File: src/rtl/partition_mon_pkg.sv
// Shared types and helpers for the partition response monitor.
// State encoding, default widths and the absolute-difference function.
package partition_mon_pkg;

    localparam int PI_W_DEF = 8;
    localparam int PO_W_DEF = 5;

    typedef enum logic [1:0] {
        IDLE  = 2'd0,
        RUN   = 2'd1,
        FLUSH = 2'd2,
        DONE  = 2'd3
    } prm_state_t;

    // Larger minus smaller, so the result never wraps.
    function automatic logic [15:0] abs_diff(input logic [15:0] a, input logic [15:0] b);
        return (a > b) ? (a - b) : (b - a);
    endfunction

endpackage

File: src/rtl/partition_resp_monitor_if.sv
// Handshake and result bundle between the sweep driver (master) and the monitor (slave).
interface partition_resp_monitor_if #(
    parameter int PI_W  = 8,
    parameter int PO_W  = 5,
    parameter int CNT_W = PI_W + 1,
    parameter int SUM_W = PO_W + PI_W
);
    logic             start;
    logic             in_valid;
    logic             in_ready;
    logic [PI_W-1:0]  pi_idx;
    logic [PO_W-1:0]  exact_po;
    logic [PO_W-1:0]  approx_po;
    logic             busy;
    logic             done;
    logic [CNT_W-1:0] err_cnt;
    logic [SUM_W-1:0] err_sum;
    logic [PO_W-1:0]  err_max;
    logic             seq_err;
    logic [PO_W-1:0]  signature;

    modport master (
        output start, in_valid, pi_idx, exact_po, approx_po,
        input  in_ready, busy, done, err_cnt, err_sum, err_max, seq_err, signature
    );

    modport slave (
        input  start, in_valid, pi_idx, exact_po, approx_po,
        output in_ready, busy, done, err_cnt, err_sum, err_max, seq_err, signature
    );
endinterface

File: src/rtl/prm_misr.sv
// PO_W-bit MISR compacting the approximate outputs of one sweep.
module prm_misr #(
    parameter int PO_W = 5
) (
    input  logic            clk,
    input  logic            rst,
    input  logic            en,
    input  logic            clr,
    input  logic [PO_W-1:0] din,
    output logic [PO_W-1:0] sig
);

    always_ff @(posedge clk or posedge rst) begin
        if (rst)
            sig <= '0;
        else if (clr)
            sig <= '0;
        else if (en)
            sig <= {sig[PO_W-2:0], sig[PO_W-1] ^ sig[PO_W-2]} ^ din;
    end

endmodule

File: src/rtl/partition_resp_monitor.sv
// Consumer end of the exhaustive partition sweep: in-order check plus error metrics.
// Optional approx_po signature MISR enabled by defining PRM_MISR_EN.
module partition_resp_monitor
    import partition_mon_pkg::*;
#(
    parameter int PI_W  = PI_W_DEF,
    parameter int PO_W  = PO_W_DEF,
    parameter int CNT_W = PI_W + 1,
    parameter int SUM_W = PO_W + PI_W
) (
    input  logic                   clk,
    input  logic                   rst,
    partition_resp_monitor_if.slave bus
);

    localparam logic [1:0] S_IDLE  = IDLE;
    localparam logic [1:0] S_RUN   = RUN;
    localparam logic [1:0] S_FLUSH = FLUSH;
    localparam logic [1:0] S_DONE  = DONE;

    logic [1:0]       state_q, state_d;
    logic [PI_W-1:0]  exp_idx_q;
    logic             seq_err_q;
    logic             v1_q, mism_q;
    logic [PO_W-1:0]  d_q, diff;
    logic [CNT_W-1:0] err_cnt_q;
    logic [SUM_W-1:0] err_sum_q;
    logic [PO_W-1:0]  err_max_q;

    logic accept, start_ok, last_idx;

    assign accept   = bus.in_valid && (state_q == S_RUN);
    assign start_ok = bus.start && ((state_q == S_IDLE) || (state_q == S_DONE));
    assign last_idx = (exp_idx_q == '1);
    assign diff     = PO_W'(abs_diff(16'(bus.exact_po), 16'(bus.approx_po)));

    // NOTE: default assignment first so every path drives state_d and no latch is inferred.
    always_comb begin
        state_d = state_q;
        case (state_q)
            S_IDLE:  if (bus.start) state_d = S_RUN;
            S_RUN:   if (accept && last_idx) state_d = S_FLUSH;
            S_FLUSH: state_d = S_DONE;
            S_DONE:  if (bus.start) state_d = S_RUN;
            default: state_d = S_IDLE;
        endcase
    end

    // NOTE: sequential state uses non-blocking assignments so all registers update together.
    always_ff @(posedge clk or posedge rst) begin
        if (rst) begin
            state_q   <= S_IDLE;
            exp_idx_q <= '0;
            seq_err_q <= 1'b0;
            v1_q      <= 1'b0;
        end else begin
            state_q <= state_d;
            v1_q    <= accept;
            if (start_ok) begin
                exp_idx_q <= '0;
                seq_err_q <= 1'b0;
            end else if (accept) begin
                exp_idx_q <= exp_idx_q + 1'b1;
                if (bus.pi_idx != exp_idx_q)
                    seq_err_q <= 1'b1;
            end
        end
    end

    // NOTE: stage-1 data needs no reset; it is only consumed when v1_q, which is reset, is set.
    always_ff @(posedge clk) begin
        if (accept) begin
            d_q    <= diff;
            mism_q <= (diff != '0);
        end
    end

    always_ff @(posedge clk or posedge rst) begin
        if (rst) begin
            err_cnt_q <= '0;
            err_sum_q <= '0;
            err_max_q <= '0;
        end else if (start_ok) begin
            err_cnt_q <= '0;
            err_sum_q <= '0;
            err_max_q <= '0;
        end else if (v1_q) begin
            err_cnt_q <= err_cnt_q + CNT_W'(mism_q);
            err_sum_q <= err_sum_q + SUM_W'(d_q);
            if (d_q > err_max_q)
                err_max_q <= d_q;
        end
    end

`ifdef PRM_MISR_EN
    logic [PO_W-1:0] approx_q;
    logic [PO_W-1:0] sig;

    always_ff @(posedge clk) begin
        if (accept)
            approx_q <= bus.approx_po;
    end

    prm_misr #(.PO_W(PO_W)) u_misr (
        .clk (clk),
        .rst (rst),
        .en  (v1_q),
        .clr (start_ok),
        .din (approx_q),
        .sig (sig)
    );

    assign bus.signature = sig;
`else
    assign bus.signature = '0;
`endif

    assign bus.in_ready = (state_q == S_RUN);
    assign bus.busy     = (state_q == S_RUN) || (state_q == S_FLUSH);
    assign bus.done     = (state_q == S_DONE);
    assign bus.err_cnt  = err_cnt_q;
    assign bus.err_sum  = err_sum_q;
    assign bus.err_max  = err_max_q;
    assign bus.seq_err  = seq_err_q;

endmodule

File: src/flat_wrapper.sv
// flat-port wrapper written by rule: the top's interface ports become plain ports
module partition_resp_monitor_flat import partition_mon_pkg::*;
#(
    parameter int PI_W  = PI_W_DEF,
    parameter int PO_W  = PO_W_DEF,
    parameter int CNT_W = PI_W + 1,
    parameter int SUM_W = PO_W + PI_W
)
  (clk, rst, bus_start, bus_in_valid, bus_pi_idx, bus_exact_po, bus_approx_po, bus_in_ready, bus_busy, bus_done, bus_err_cnt, bus_err_sum, bus_err_max, bus_seq_err, bus_signature);
  partition_resp_monitor_if #(.PI_W(PI_W), .PO_W(PO_W), .CNT_W(CNT_W), .SUM_W(SUM_W)) bus_i ();
  input  logic clk;
  input  logic rst;
  input wire logic [$bits(bus_i.start)-1:0] bus_start;
  input wire logic [$bits(bus_i.in_valid)-1:0] bus_in_valid;
  input wire logic [$bits(bus_i.pi_idx)-1:0] bus_pi_idx;
  input wire logic [$bits(bus_i.exact_po)-1:0] bus_exact_po;
  input wire logic [$bits(bus_i.approx_po)-1:0] bus_approx_po;
  output wire logic [$bits(bus_i.in_ready)-1:0] bus_in_ready;
  output wire logic [$bits(bus_i.busy)-1:0] bus_busy;
  output wire logic [$bits(bus_i.done)-1:0] bus_done;
  output wire logic [$bits(bus_i.err_cnt)-1:0] bus_err_cnt;
  output wire logic [$bits(bus_i.err_sum)-1:0] bus_err_sum;
  output wire logic [$bits(bus_i.err_max)-1:0] bus_err_max;
  output wire logic [$bits(bus_i.seq_err)-1:0] bus_seq_err;
  output wire logic [$bits(bus_i.signature)-1:0] bus_signature;
  assign bus_i.start = bus_start;
  assign bus_i.in_valid = bus_in_valid;
  assign bus_i.pi_idx = bus_pi_idx;
  assign bus_i.exact_po = bus_exact_po;
  assign bus_i.approx_po = bus_approx_po;
  assign bus_in_ready = bus_i.in_ready;
  assign bus_busy = bus_i.busy;
  assign bus_done = bus_i.done;
  assign bus_err_cnt = bus_i.err_cnt;
  assign bus_err_sum = bus_i.err_sum;
  assign bus_err_max = bus_i.err_max;
  assign bus_seq_err = bus_i.seq_err;
  assign bus_signature = bus_i.signature;
  partition_resp_monitor #(.PI_W(PI_W), .PO_W(PO_W), .CNT_W(CNT_W), .SUM_W(SUM_W)) u_core (.clk(clk), .rst(rst), .bus(bus_i));
endmodule
File: config.mk
export PLATFORM = ihp-sg13g2
export DESIGN_NAME = partition_resp_monitor_flat
export DESIGN_NICKNAME = d
export VERILOG_FILES = /design/src/rtl/partition_mon_pkg.sv /design/src/rtl/partition_resp_monitor_if.sv /design/src/rtl/prm_misr.sv /design/src/rtl/partition_resp_monitor.sv /design/src/flat_wrapper.sv
export SDC_FILE = /design/constraint.sdc
export NUM_CORES = 1
export LEC_CHECK = 0
export ABC_CLOCK_PERIOD_IN_PS = 4100
export BUFFER_PORTS_ARGS = -buffer_cell sg13g2_buf_4
export CAP_MARGIN = 15
export CORE_MARGIN = 22
export CORE_UTILIZATION = 40
export DETAILED_ROUTE_END_ITERATION = 12
export SLEW_MARGIN = 10
export SYNTH_ARGS = -nofsm -noshare
export SYNTH_HDL_FRONTEND = slang
export SYNTH_HIERARCHICAL = 1
export SYNTH_SLANG_ARGS = --single-unit
File: constraint.sdc
create_clock -name clk -period 4.1 [get_ports clk]
set_input_delay 0.82 -clock clk [delete_from_list [all_inputs] [get_ports clk]]
set_output_delay 0.82 -clock clk [all_outputs]
set_load 0.005 [all_outputs]
### Yosys cells after proc, flatten, opt, wreduce, memory -nomap -nowiden

Cells that the tools add are included.

* logic and storage cells: 54
* register bits: 45
* input port bits: 22

* add/subtract/negate cells: 5
* magnitude comparators: 2
* reduce and logical (&&, ||, !) cells: 15
* muxes and demuxes: 16
* equality and inequality tests: 7

Operators by type and width (count)
* 13-bit 2-to-1 mux: 2
* 5-bit 2-to-1 mux: 4
* 9-bit 2-to-1 mux: 2
* 8-bit 2-to-1 mux: 2
* 13-bit by 5-bit adder with 13-bit output: 1
* 5-bit > comparator: 2
* 5-bit subtractor: 2
* 9-bit by 1-bit adder with 9-bit output: 1
* 8-bit by 1-bit adder with 8-bit output (second input constant): 1
* 8-bit == test (second input constant): 1
* 8-bit inequality test: 1
* 2-bit nonzero test: 4
* 2-bit case mux with 3 select lines: 1
* 2-bit AND reduction: 3
* 5-bit nonzero test: 1
* 2-bit == test (second input constant): 2
* 2-bit 2-to-1 mux: 2
* 2-bit by 1-bit inequality test with 1-bit output (second input constant): 2
* 1-bit logical AND: 3
* 1-bit 2-to-1 mux: 3
* 2-bit by 1-bit == test with 1-bit output (second input constant): 1
* 2-bit logical NOT: 1
* 1-bit logical OR: 2
* 2-bit OR reduction: 1

### Depth between registers and ports, before layout

Gate-level depths: netlist of run 1.

* word-level depth: 5
* mapped depth: 8
* mapped depth without buffers: 7

### Least setup slack after synthesis of run 1

No wires, ideal clock.

* kind: input -> register
* from: input port bus_approx_po[1]
* to: register u_core.d_q[3]
* setup time: 0.128 ns
* cell stages on the path: 8
* arrival time: 1.756 ns
* slack: 2.216 ns
* required time: 3.972 ns
* cells stage by stage: buf_8 xnor2_1 nand4_1 and4_1 a221oi_1 a221oi_1 xor2_1 o21ai_1

* longest elaborated chain between the ends: 2

RTL lines
* start: declaration: RTL line flat_wrapper.sv:17 `input wire logic [$bits(bus_i.approx_po)-1:0] bus_approx_po;`
* 5-bit subtractor or 5-bit > comparator (tied branches): RTL line partition_mon_pkg.sv:17 `return (a > b) ? (a - b) : (b - a);`
* 5-bit 2-to-1 mux (*): RTL line partition_mon_pkg.sv:17
* end signal: assignment: RTL line partition_resp_monitor.sv:73 `d_q <= diff;`
* end: declaration: RTL line partition_resp_monitor.sv:25 `logic [PO_W-1:0] d_q, diff;`

Every way passes the cells marked *; elsewhere a longest branch is shown, timed or not.
A chain may end at the register's enable or synchronous reset.

### Worst setup path after layout of run 1

Ends and elaborated chain as after synthesis.

==> impl_metrics.ini, run 1 <==
[outcome]
status = finished, final reports clean

[global_route]
grt_max_degree = 9
grt-ovfl-total = 0
antenna_found_initial = 0
grt_pass1_wl_um = 14530
grt_usage_pct = 5.285
grt_pass1_vias = 2351

[detailed_routing]
vias = 2309
ant_nets = 0
wl_per_cell_um = 22.48
drtIter0Drc = 129
drc_errors = 0
viasPerCell = 5.758
wl_um = 9013
metal3_length_um = 3810
wirelength_metal2_um = 5117
firstDrtPassIters = 4
metal4_length_um = 86

[clock_network]
tritoncts = done
cts.reportedPaths.clkPinSlew_ns = 0.04
cts_buffer_depth = 2
cts-root-buf = buf_4
clock_latency_ns = 0.23
htree_levels = 3
cts_made_buffers = 9
hold_buffers = 0
cts_setup_buffers = 0
clock_sinks = 45
cts-resized-gates = 0

[timing]
fin_tns_setup_ns = 0
finalHoldViolations = 0
min_period_ns = 1.990
relSlewSlack_pct = 85.53
finalSetupViolCount = 0
clock-skew-final_ns = 0.003578
drv_fanout = 0
tightest_slew_ns = 0.3628
clock.fmax_ghz = 0.5024
drv_slew = 0
rsz0062_at_grt = false
min_period_over_period_pct = 48.55

[floorplanning]
tap_cells = 0
core_area_um2 = 12210
io_pins = 58
dieHeight_um = 155.7
num_rows = 29
die_area_um2 = 24250
die_x_um = 155.7
floorplan.initialDensity_pct = 40.90

[synthesis]
synthCells = 327
synthTopCellsByArea = dfrbpq_1 44%, xnor2_1 8.1%, nor2_1 7.1%
ys_warn_count = 4
ys.flop_type = dfrbpq_1
synth_top_cell_by_area = dfrbpq_1
yosys-top-cells-count = 49 x nor2_1, 45 x dfrbpq_1, 29 x nand2_1
ys_types = 29
ys_ff_latch = 45
yosysSeqAreaShare_pct = 44.15
synth.most_common_cell = nor2_1
synth_top_area_share_pct = 44.15
syn_avg_cell_area_um2 = 15.27
synth_area_um2 = 4993

[finish]
stdcell_count = 401
final_util_pct = 48.62
layout.nets = 422
num_antenna_cells = 0
drive_gt1_share_pct = 15.21
syn_to_final_growth_pct = 18.86

[setup_path]
critPathMostFrequentCell = a221oi_1
cp_max_fo = 8
worstSetupEndpointType = flop
critical_path.max_stage_delay_ns = 0.23
cp-start-kind = input port
worstPathCellList = buf_4 -> buf_1 -> xnor2_1 -> nand4_1 -> and4_1 -> a221oi_1 -> a221oi_1 -> xor2_1 -> o21ai_1
cpLargestDelayFamily = compound AO/OA/AOI/OAI gates
worst-path-buf-inv = 2
cp.arrival_ns = 2.09
critPathSlowestCell = a221oi_1
crit_type = input port to flop
required_ns = 4.20

[place]
dp_hpwl_um = 7221
gp_congestion = 0.4895
dp_cells = 389
io_buffers = 52

[power_and_ir_drop]
peakVddDrop_mv = 3.067
power.leakage_nw = 420.7
pwr_density_cell_nw_per_um2 = 248.7

[flow_run]
cap_violations = 0

[hold_path]
hp-class = flop to flop
[cell families (layout without fill, tap and decap cells)]
group	count (synthesis)	in the layout	synth area share, %
AO/OA/AOI/OAI	47	47	9.991
multiplexers	4	4	1.454
buffers and inverters	33	98	4.797
AND/OR/NAND/NOR	148	148	25.36
flip-flops	45	45	44.15
XOR/XNOR	48	48	13.95
other	2	11	0.2907
[sequential cells by signal, indices dropped and copies added (netlist names)]
register	cells
u_core/bus.err_sum	13
u_core/bus.err_cnt	9
u_core/exp_idx_q	8
u_core/bus.err_max	5
u_core/d_q	5
u_core/state_q	2
u_core/bus.seq_err	1
u_core/mism_q	1
u_core/v1_q	1
[stage by stage]
stage	setup slack, ns	power, W	hold WS, ns	area, um2
floorplan	2.216	0.001119	0.2776	5059
global placement	1.951	0.001305	0.2864	5788
detailed placement	1.914	0.001313	0.2882	5788
CTS	2.152	0.001492	0.3017	5935
global route	1.990	0.001567	0.3322	5935
finish	2.110	0.001476	0.2967	5935
[final timing paths]
path	startpoint	end	slack, ns	depth (start not counted)
setup reg to reg	u_core/d_q[0]	u_core/bus.err_sum[12]	2.61	7
setup / recovery	bus_approx_po[1]	u_core/d_q[3]	2.11	9
max in group asynchronous	rst	u_core/bus.err_max[3]	2.44	5
hold reg to reg	u_core/bus.seq_err	u_core/bus.seq_err	0.30	2
min in group asynchronous	rst	u_core/bus.seq_err	0.90	2
hold / removal	u_core/bus.seq_err	u_core/bus.seq_err	0.30	2
[worst reg2reg max path: stages (launching register included)]
cell	delay, ns
dfrbpq_1	0.25
a21o_1	0.15
a21o_1	0.13
a221oi_1	0.10
nor3_1	0.34
nand4_1	0.21
xor2_1	0.14
nor2_1	0.06
[cell type report]
cell class                 instances  area [um2]
timing repair buffer              68       870.9
fill                             737        6272
inverter                          18       97.98
tie                               11       79.83
sequential                        45        2205
clock buffer                       9       130.6
multi-input combinational        247        2535
clock inverter                     3       16.33
[placed cells by master, fill, tap and decap left out]
master,n
buf_4,61
tielo,5
nand3b_1,4
or3_1,1
nand3_1,16
nand2_1,29
a21oi_1,16
nor2b_1,5
mux2_1,4
nor4_1,2
or2_1,3
tiehi,6
a21o_1,5
nand2b_1,11
and2_1,5
a22oi_1,3
xnor2_1,28
o21ai_1,14
inv_1,21
a221oi_1,9
and3_1,1
or4_1,2
buf_1,16
and4_1,2
nor2_1,49
nand4_1,10
dfrbpq_1,45
nor3_1,8
xor2_1,20
[metal layers]
metal | vias to the layer above | track usage (%) | part of all wire (%)
Metal2 | 1015 | 13.82 | 57
Metal5 | - | 0 | 0
Metal1 | 1267 | - | -
Metal4 | 0 | 0 | 0.95
Metal3 | 27 | 8.020 | 42
[report_power, final]
group	total (W)	switching, W	internal, W
combinational	0.000424	0.000187	0.000236
sequential	0.000875	0.0000986	0.000776
clock	0.000177	0.0000941	0.0000828
total	0.00148	0.000380	0.00110
(Power assumes the default switching activity.)
==> run 2: changes to the inputs <==
--- a/config.mk
+++ b/config.mk
@@ -5,7 +5,7 @@
 export SDC_FILE = /design/constraint.sdc
 export NUM_CORES = 1
 export LEC_CHECK = 0
-export ABC_CLOCK_PERIOD_IN_PS = 4100
+export ABC_CLOCK_PERIOD_IN_PS = 1920
 export BUFFER_PORTS_ARGS = -buffer_cell sg13g2_buf_4
 export CAP_MARGIN = 15
 export CORE_MARGIN = 22
==> constraint.sdc (replaced) <==
create_clock -name clk -period 1.92 [get_ports clk]
set_input_delay 0.384 -clock clk [delete_from_list [all_inputs] [get_ports clk]]
set_output_delay 0.384 -clock clk [all_outputs]
set_load 0.005 [all_outputs]
==> impl_metrics.ini, run 2 (synthesis results as in run 1) <==
[outcome]
status = finished, final reports clean

[finish]
fill_cells = 721
drive_gt1_share_pct = 15.38
largest_reg_flops = 13
syn_to_final_growth_pct = 19.19
multi_input_area_um2 = 2535
layout_commonest_cell = buf_4
layout.nets = 424
num_antenna_cells = 0
final_util_pct = 48.75
stdcell_count = 403
regArea_um2 = 2205
mostFrequentLayoutCells = 61 x buf_4, 49 x nor2_1, 45 x dfrbpq_1

[timing]
drv_slew = 0
relSlewSlack_pct = 84.24
fin_tns_setup_ns = 0
drv_fanout = 0
clock.fmax_ghz = 0.6710
tightest_slew_ns = 0.3953
clock-skew-final_ns = 0.005428
finalHoldViolations = 0
rsz0062_at_grt = false
min_period_ns = 1.490
min_period_over_period_pct = 77.62
finalSetupViolCount = 0

[setup_path]
critical_path.max_stage_delay_ns = 0.34
cp-start-kind = flop
worstSetupEndpointType = flop
cp.arrival_ns = 1.60
crit_type = flop to flop
worst-path-buf-inv = 0
required_ns = 2.03
worstPathCellList = a21o_1 -> a21o_1 -> a221oi_1 -> nor3_1 -> nand4_1 -> xor2_1 -> nor2_1
critPathMostFrequentCell = a21o_1
worst-r2r-setup-slack_ns = 0.43
critPathSlowestCell = nor3_1
cpLargestDelayFamily = simple AND/OR/NAND/NOR gates
cp_max_fo = 7

[floorplanning]
core_area_um2 = 12210
tap_cells = 0
dieHeight_um = 155.7
floorplan.initialDensity_pct = 40.90
io_pins = 58
die_x_um = 155.7
die_area_um2 = 24250
num_rows = 29

[clock_network]
clock_sinks = 45
tritoncts = done
cts_buffer_depth = 2
cts_made_buffers = 9
cts-root-buf = buf_4
hold_buffers = 0
cts_setup_buffers = 0
clock_latency_ns = 0.23
cts-resized-gates = 0
cts.reportedPaths.clkPinSlew_ns = 0.05
htree_levels = 3

[detailed_routing]
ant_nets = 0
vias = 2333
drtIter0Drc = 125
viasPerCell = 5.789
drc_errors = 0
wl_per_cell_um = 22.70
wl_um = 9148
firstDrtPassIters = 4

[power_and_ir_drop]
intPower_w = 0.002340
power_frac_seq_pct = 59.2
power.leakage_nw = 423.4
clkPwrFrac_pct = 11.9
switching_power_w = 0.0008235
peakVddDrop_mv = 12.44
swShare_pct = 26.03
pwr-share-comb_pct = 28.9
power_w = 0.003164
pwr_density_cell_nw_per_um2 = 531.6

[global_route]
antenna_found_initial = 0
grt_usage_pct = 5.338
grt-ovfl-total = 0
grt_max_degree = 9
grt_pass1_wl_um = 14710
grt_pass1_vias = 2366

[hold_path]
hp-class = flop to flop

[place]
gp_congestion = 0.4907
dp_hpwl_um = 7384
io_buffers = 52
dp_cells = 391

[flow_run]
cap_violations = 0
[run 2: cell types whose count changed in the layout (fill, tap and decap cells not counted), sizes merged]
cell,change
buf,+2
[run 2: per-stage QoR]
stage | instance area (um2) | worst slack [ns] | hold slack (ns)
after CTS | 5951 | 0.4309 | 0.3081
final | 5951 | 0.4298 | 0.3038
after global routing | 5951 | 0.2934 | 0.3350
after floorplan | 5059 | 0.4723 | 0.2776
after global placement | 5804 | 0.3232 | 0.2874
after detailed placement | 5804 | 0.2354 | 0.2934
[run 2: cell type report]
class | count | share of cell area, %
multi-input cells | 247 | 42.59
clock inverters | 3 | 0.2744
repair buffers | 70 | 14.91
inverters | 18 | 1.646
clock buffers | 9 | 2.195
tie cells | 11 | 1.341
flip-flops and latches | 45 | 37.04
[run 2: final timing paths]
kind / from / to / cells after the start
worst max-delay path: u_core/d_q[0] / u_core/bus.err_sum[12] / 7
worst min-delay path: u_core/bus.seq_err / u_core/bus.seq_err / 2
worst max register to register: u_core/d_q[0] / u_core/bus.err_sum[12] / 7
worst min register to register: u_core/bus.seq_err / u_core/bus.seq_err / 2
max in group asynchronous: rst / u_core/bus.err_max[2] / 4
min in group asynchronous: rst / u_core/state_q[0] / 2
[run 2: power by group through the flow]
stage | sequential [W] | combinational, W | clock (W)
2_1_floorplan | 0.00183 | 0.000558 | 0
3_3_place_gp | 0.00189 | 0.000903 | 0
3_5_place_dp | 0.00189 | 0.000922 | 0
4_1_cts | 0.00188 | 0.000928 | 0.000392
5_1_grt | 0.00191 | 0.00102 | 0.000424
6_report | 0.00187 | 0.000914 | 0.000378
[run 2: tightest hold or removal path: stages (launching register included)]
cell,delay [ns]
dfrbpq_1,0.18
inv_1,0.03
a21oi_1,0.05
[run 2: per-layer routing]
layer / wire, um / track usage (%) / vias to the layer above
Metal4: 177 / 0 / 0
Metal1: - / - / 1277
Metal5: 0 / 0 / -
Metal2: 5156 / 14.23 / 1018
Metal3: 3814 / 7.904 / 38
==> run 3: changes to the inputs <==
--- a/config.mk
+++ b/config.mk
@@ -5,7 +5,7 @@
 export SDC_FILE = /design/constraint.sdc
 export NUM_CORES = 1
 export LEC_CHECK = 0
-export ABC_CLOCK_PERIOD_IN_PS = 1920
+export ABC_CLOCK_PERIOD_IN_PS = 1350
 export BUFFER_PORTS_ARGS = -buffer_cell sg13g2_buf_4
 export CAP_MARGIN = 15
 export CORE_MARGIN = 22
==> constraint.sdc (replaced) <==
create_clock -name clk -period 1.35 [get_ports clk]
set_input_delay 0.27 -clock clk [delete_from_list [all_inputs] [get_ports clk]]
set_output_delay 0.27 -clock clk [all_outputs]
set_load 0.005 [all_outputs]
==> impl_metrics.ini, run 3 (synthesis results as in run 1) <==
[clock_network]
cts.reportedPaths.clkPinSlew_ns = 0.05
cts-root-buf = buf_4
tritoncts = done
cts_made_buffers = 9
htree_levels = 3
cts_buffer_depth = 2
hold_buffers = 0
clock_sinks = 45
clock_latency_ns = 0.23

[detailed_routing]
wl_per_cell_um = 21.08
drc_errors = 0
drtIter0Drc = 133
ant_nets = 0
viasPerCell = 5.585
firstDrtPassIters = 4
vias = 2474
wl_um = 9340

[power_and_ir_drop]
power_w = 0.004602
power.leakage_nw = 401.8
pwr_density_cell_nw_per_um2 = 729.5
peakVddDrop_mv = 6.088

[floorplanning]
core_area_um2 = 12210
floorplan.initialDensity_pct = 40.90
die_area_um2 = 24250
die_x_um = 155.7
dieHeight_um = 155.7
num_rows = 29
io_pins = 58
tap_cells = 0

[global_route]
use_metal3_pct = 8.530
grt_max_degree = 9
grt-ovfl-total = 0
grt_pass1_vias = 2611
grt_util_metal2_pct = 14.21
grt_usage_pct = 5.513
grt_pass1_wl_um = 15440
gr-usage-metal4_pct = 0
antenna_found_initial = 0
grt_busiest_layer = Metal2

[finish]
num_antenna_cells = 0
layout.nets = 464
final_util_pct = 51.68
final_area_um2 = 6309
syn_to_final_growth_pct = 26.34
mostFrequentLayoutCells = 62 x buf_4, 53 x buf_1, 48 x nor2_1
largest_reg_flops = 13
layout_commonest_cell = buf_4
drive_gt1_share_pct = 16.03

[timing]
drv_fanout = 0
rsz0062_at_grt = true
clock.fmax_ghz = 0.7753
clock-skew-final_ns = 0.005403
drv_slew = 0
finalHoldViolations = 0
tightest_slew_ns = 0.2319
relSlewSlack_pct = 90.75
min_period_ns = 1.290
min_period_over_period_pct = 95.54
finalSetupViolCount = 0

[setup_path]
critPathMostFrequentCell = a21o_1
critical_path.max_stage_delay_ns = 0.21
required_ns = 1.46
worstSetupEndpointType = flop
reg2reg_depth = 8
critPathSlowestCell = dfrbpq_2
cp.arrival_ns = 1.40
worstPathCellList = a21o_1 -> a21o_1 -> a221oi_1 -> nor3_1 -> buf_2 -> nand4_1 -> xor2_1 -> nor2_1
cp-start-kind = flop
crit_type = flop to flop
cp_max_fo = 5

[hold_path]
holdPathStages = 3
hp-class = input port to flop

[place]
placed_cell_area_um2 = 6127
gp_congestion = 0.4911
io_buffers = 52
dp_hpwl_um = 7608

[outcome]
status = finished, final reports clean

[flow_run]
cap_violations = 0
==> run 3: where the power goes <==
part / switching, W / internal (W) / total (W)
clock network: 0.000292 / 0.000252 / 0.000544
logic: 0.000608 / 0.000782 / 0.00139
registers: 0.000306 / 0.00236 / 0.00267
total: 0.00121 / 0.00340 / 0.00460
==> run 3: final timing paths <==
check                                         end          startpoint  slack (ns)
max reg2reg                u_core/bus.err_sum[12]       u_core/d_q[0]        0.06
min in group asynchronous   u_core/bus.err_cnt[2]                 rst        0.37
max                        u_core/bus.err_sum[12]       u_core/d_q[0]        0.06
max in group asynchronous   u_core/bus.err_sum[6]                 rst        0.68
min                             u_core/state_q[0]           bus_start        0.25
min reg2reg                    u_core/bus.seq_err  u_core/bus.seq_err        0.30
==> run 3: worst max-delay path, delay by kind of cell (launching register included) <==
kind	cells	cell delay, ns
XOR/XNOR	1	0.13
AO/OA/AOI/OAI	3	0.38
AND/OR/NAND/NOR	3	0.31
buffers and inverters	1	0.14
flip-flops	1	0.21
==> run 3: metal layers <==
| layer | share of wire [%] | wire length (um) |
|---|---|---|
| Metal3 | 43 | 4012 |
| Metal2 | 56 | 5222 |
| Metal5 | 0 | 0 |
| Metal4 | 1.1 | 104 |
==> run 3: layout make-up <==
| class | instances | area [um2] |
|---|---|---|
| fill | 722 | 5899 |
| timing repair buffer | 110 | 1219 |
| clock buffer | 9 | 130.6 |
| tie | 11 | 79.83 |
| inverter | 18 | 97.98 |
| clock inverter | 3 | 16.33 |
| sequential | 45 | 2208 |
| multi-input combinational | 247 | 2556 |
==> run 3: what timing repair did <==
action,CTS,global route
resized for setup,0,6
setup buffers,0,1
setup endpoints to repair,0,8
==> run 3: stage by stage <==
step / hold slack (ns) / setup WS [ns] / cells / setup TNS, ns
2_1_floorplan: 0.2776 / 0.01629 / 336 / 0
3_3_place_gp: 0.2855 / -0.07905 / 430 / -0.1755
3_5_place_dp: 0.2936 / -0.1502 / 430 / -0.3301
4_1_cts: 0.2385 / 0.03502 / 442 / 0
5_1_grt: 0.2395 / -0.02297 / 443 / -0.02297
6_report: 0.2528 / 0.06024 / 443 / 0
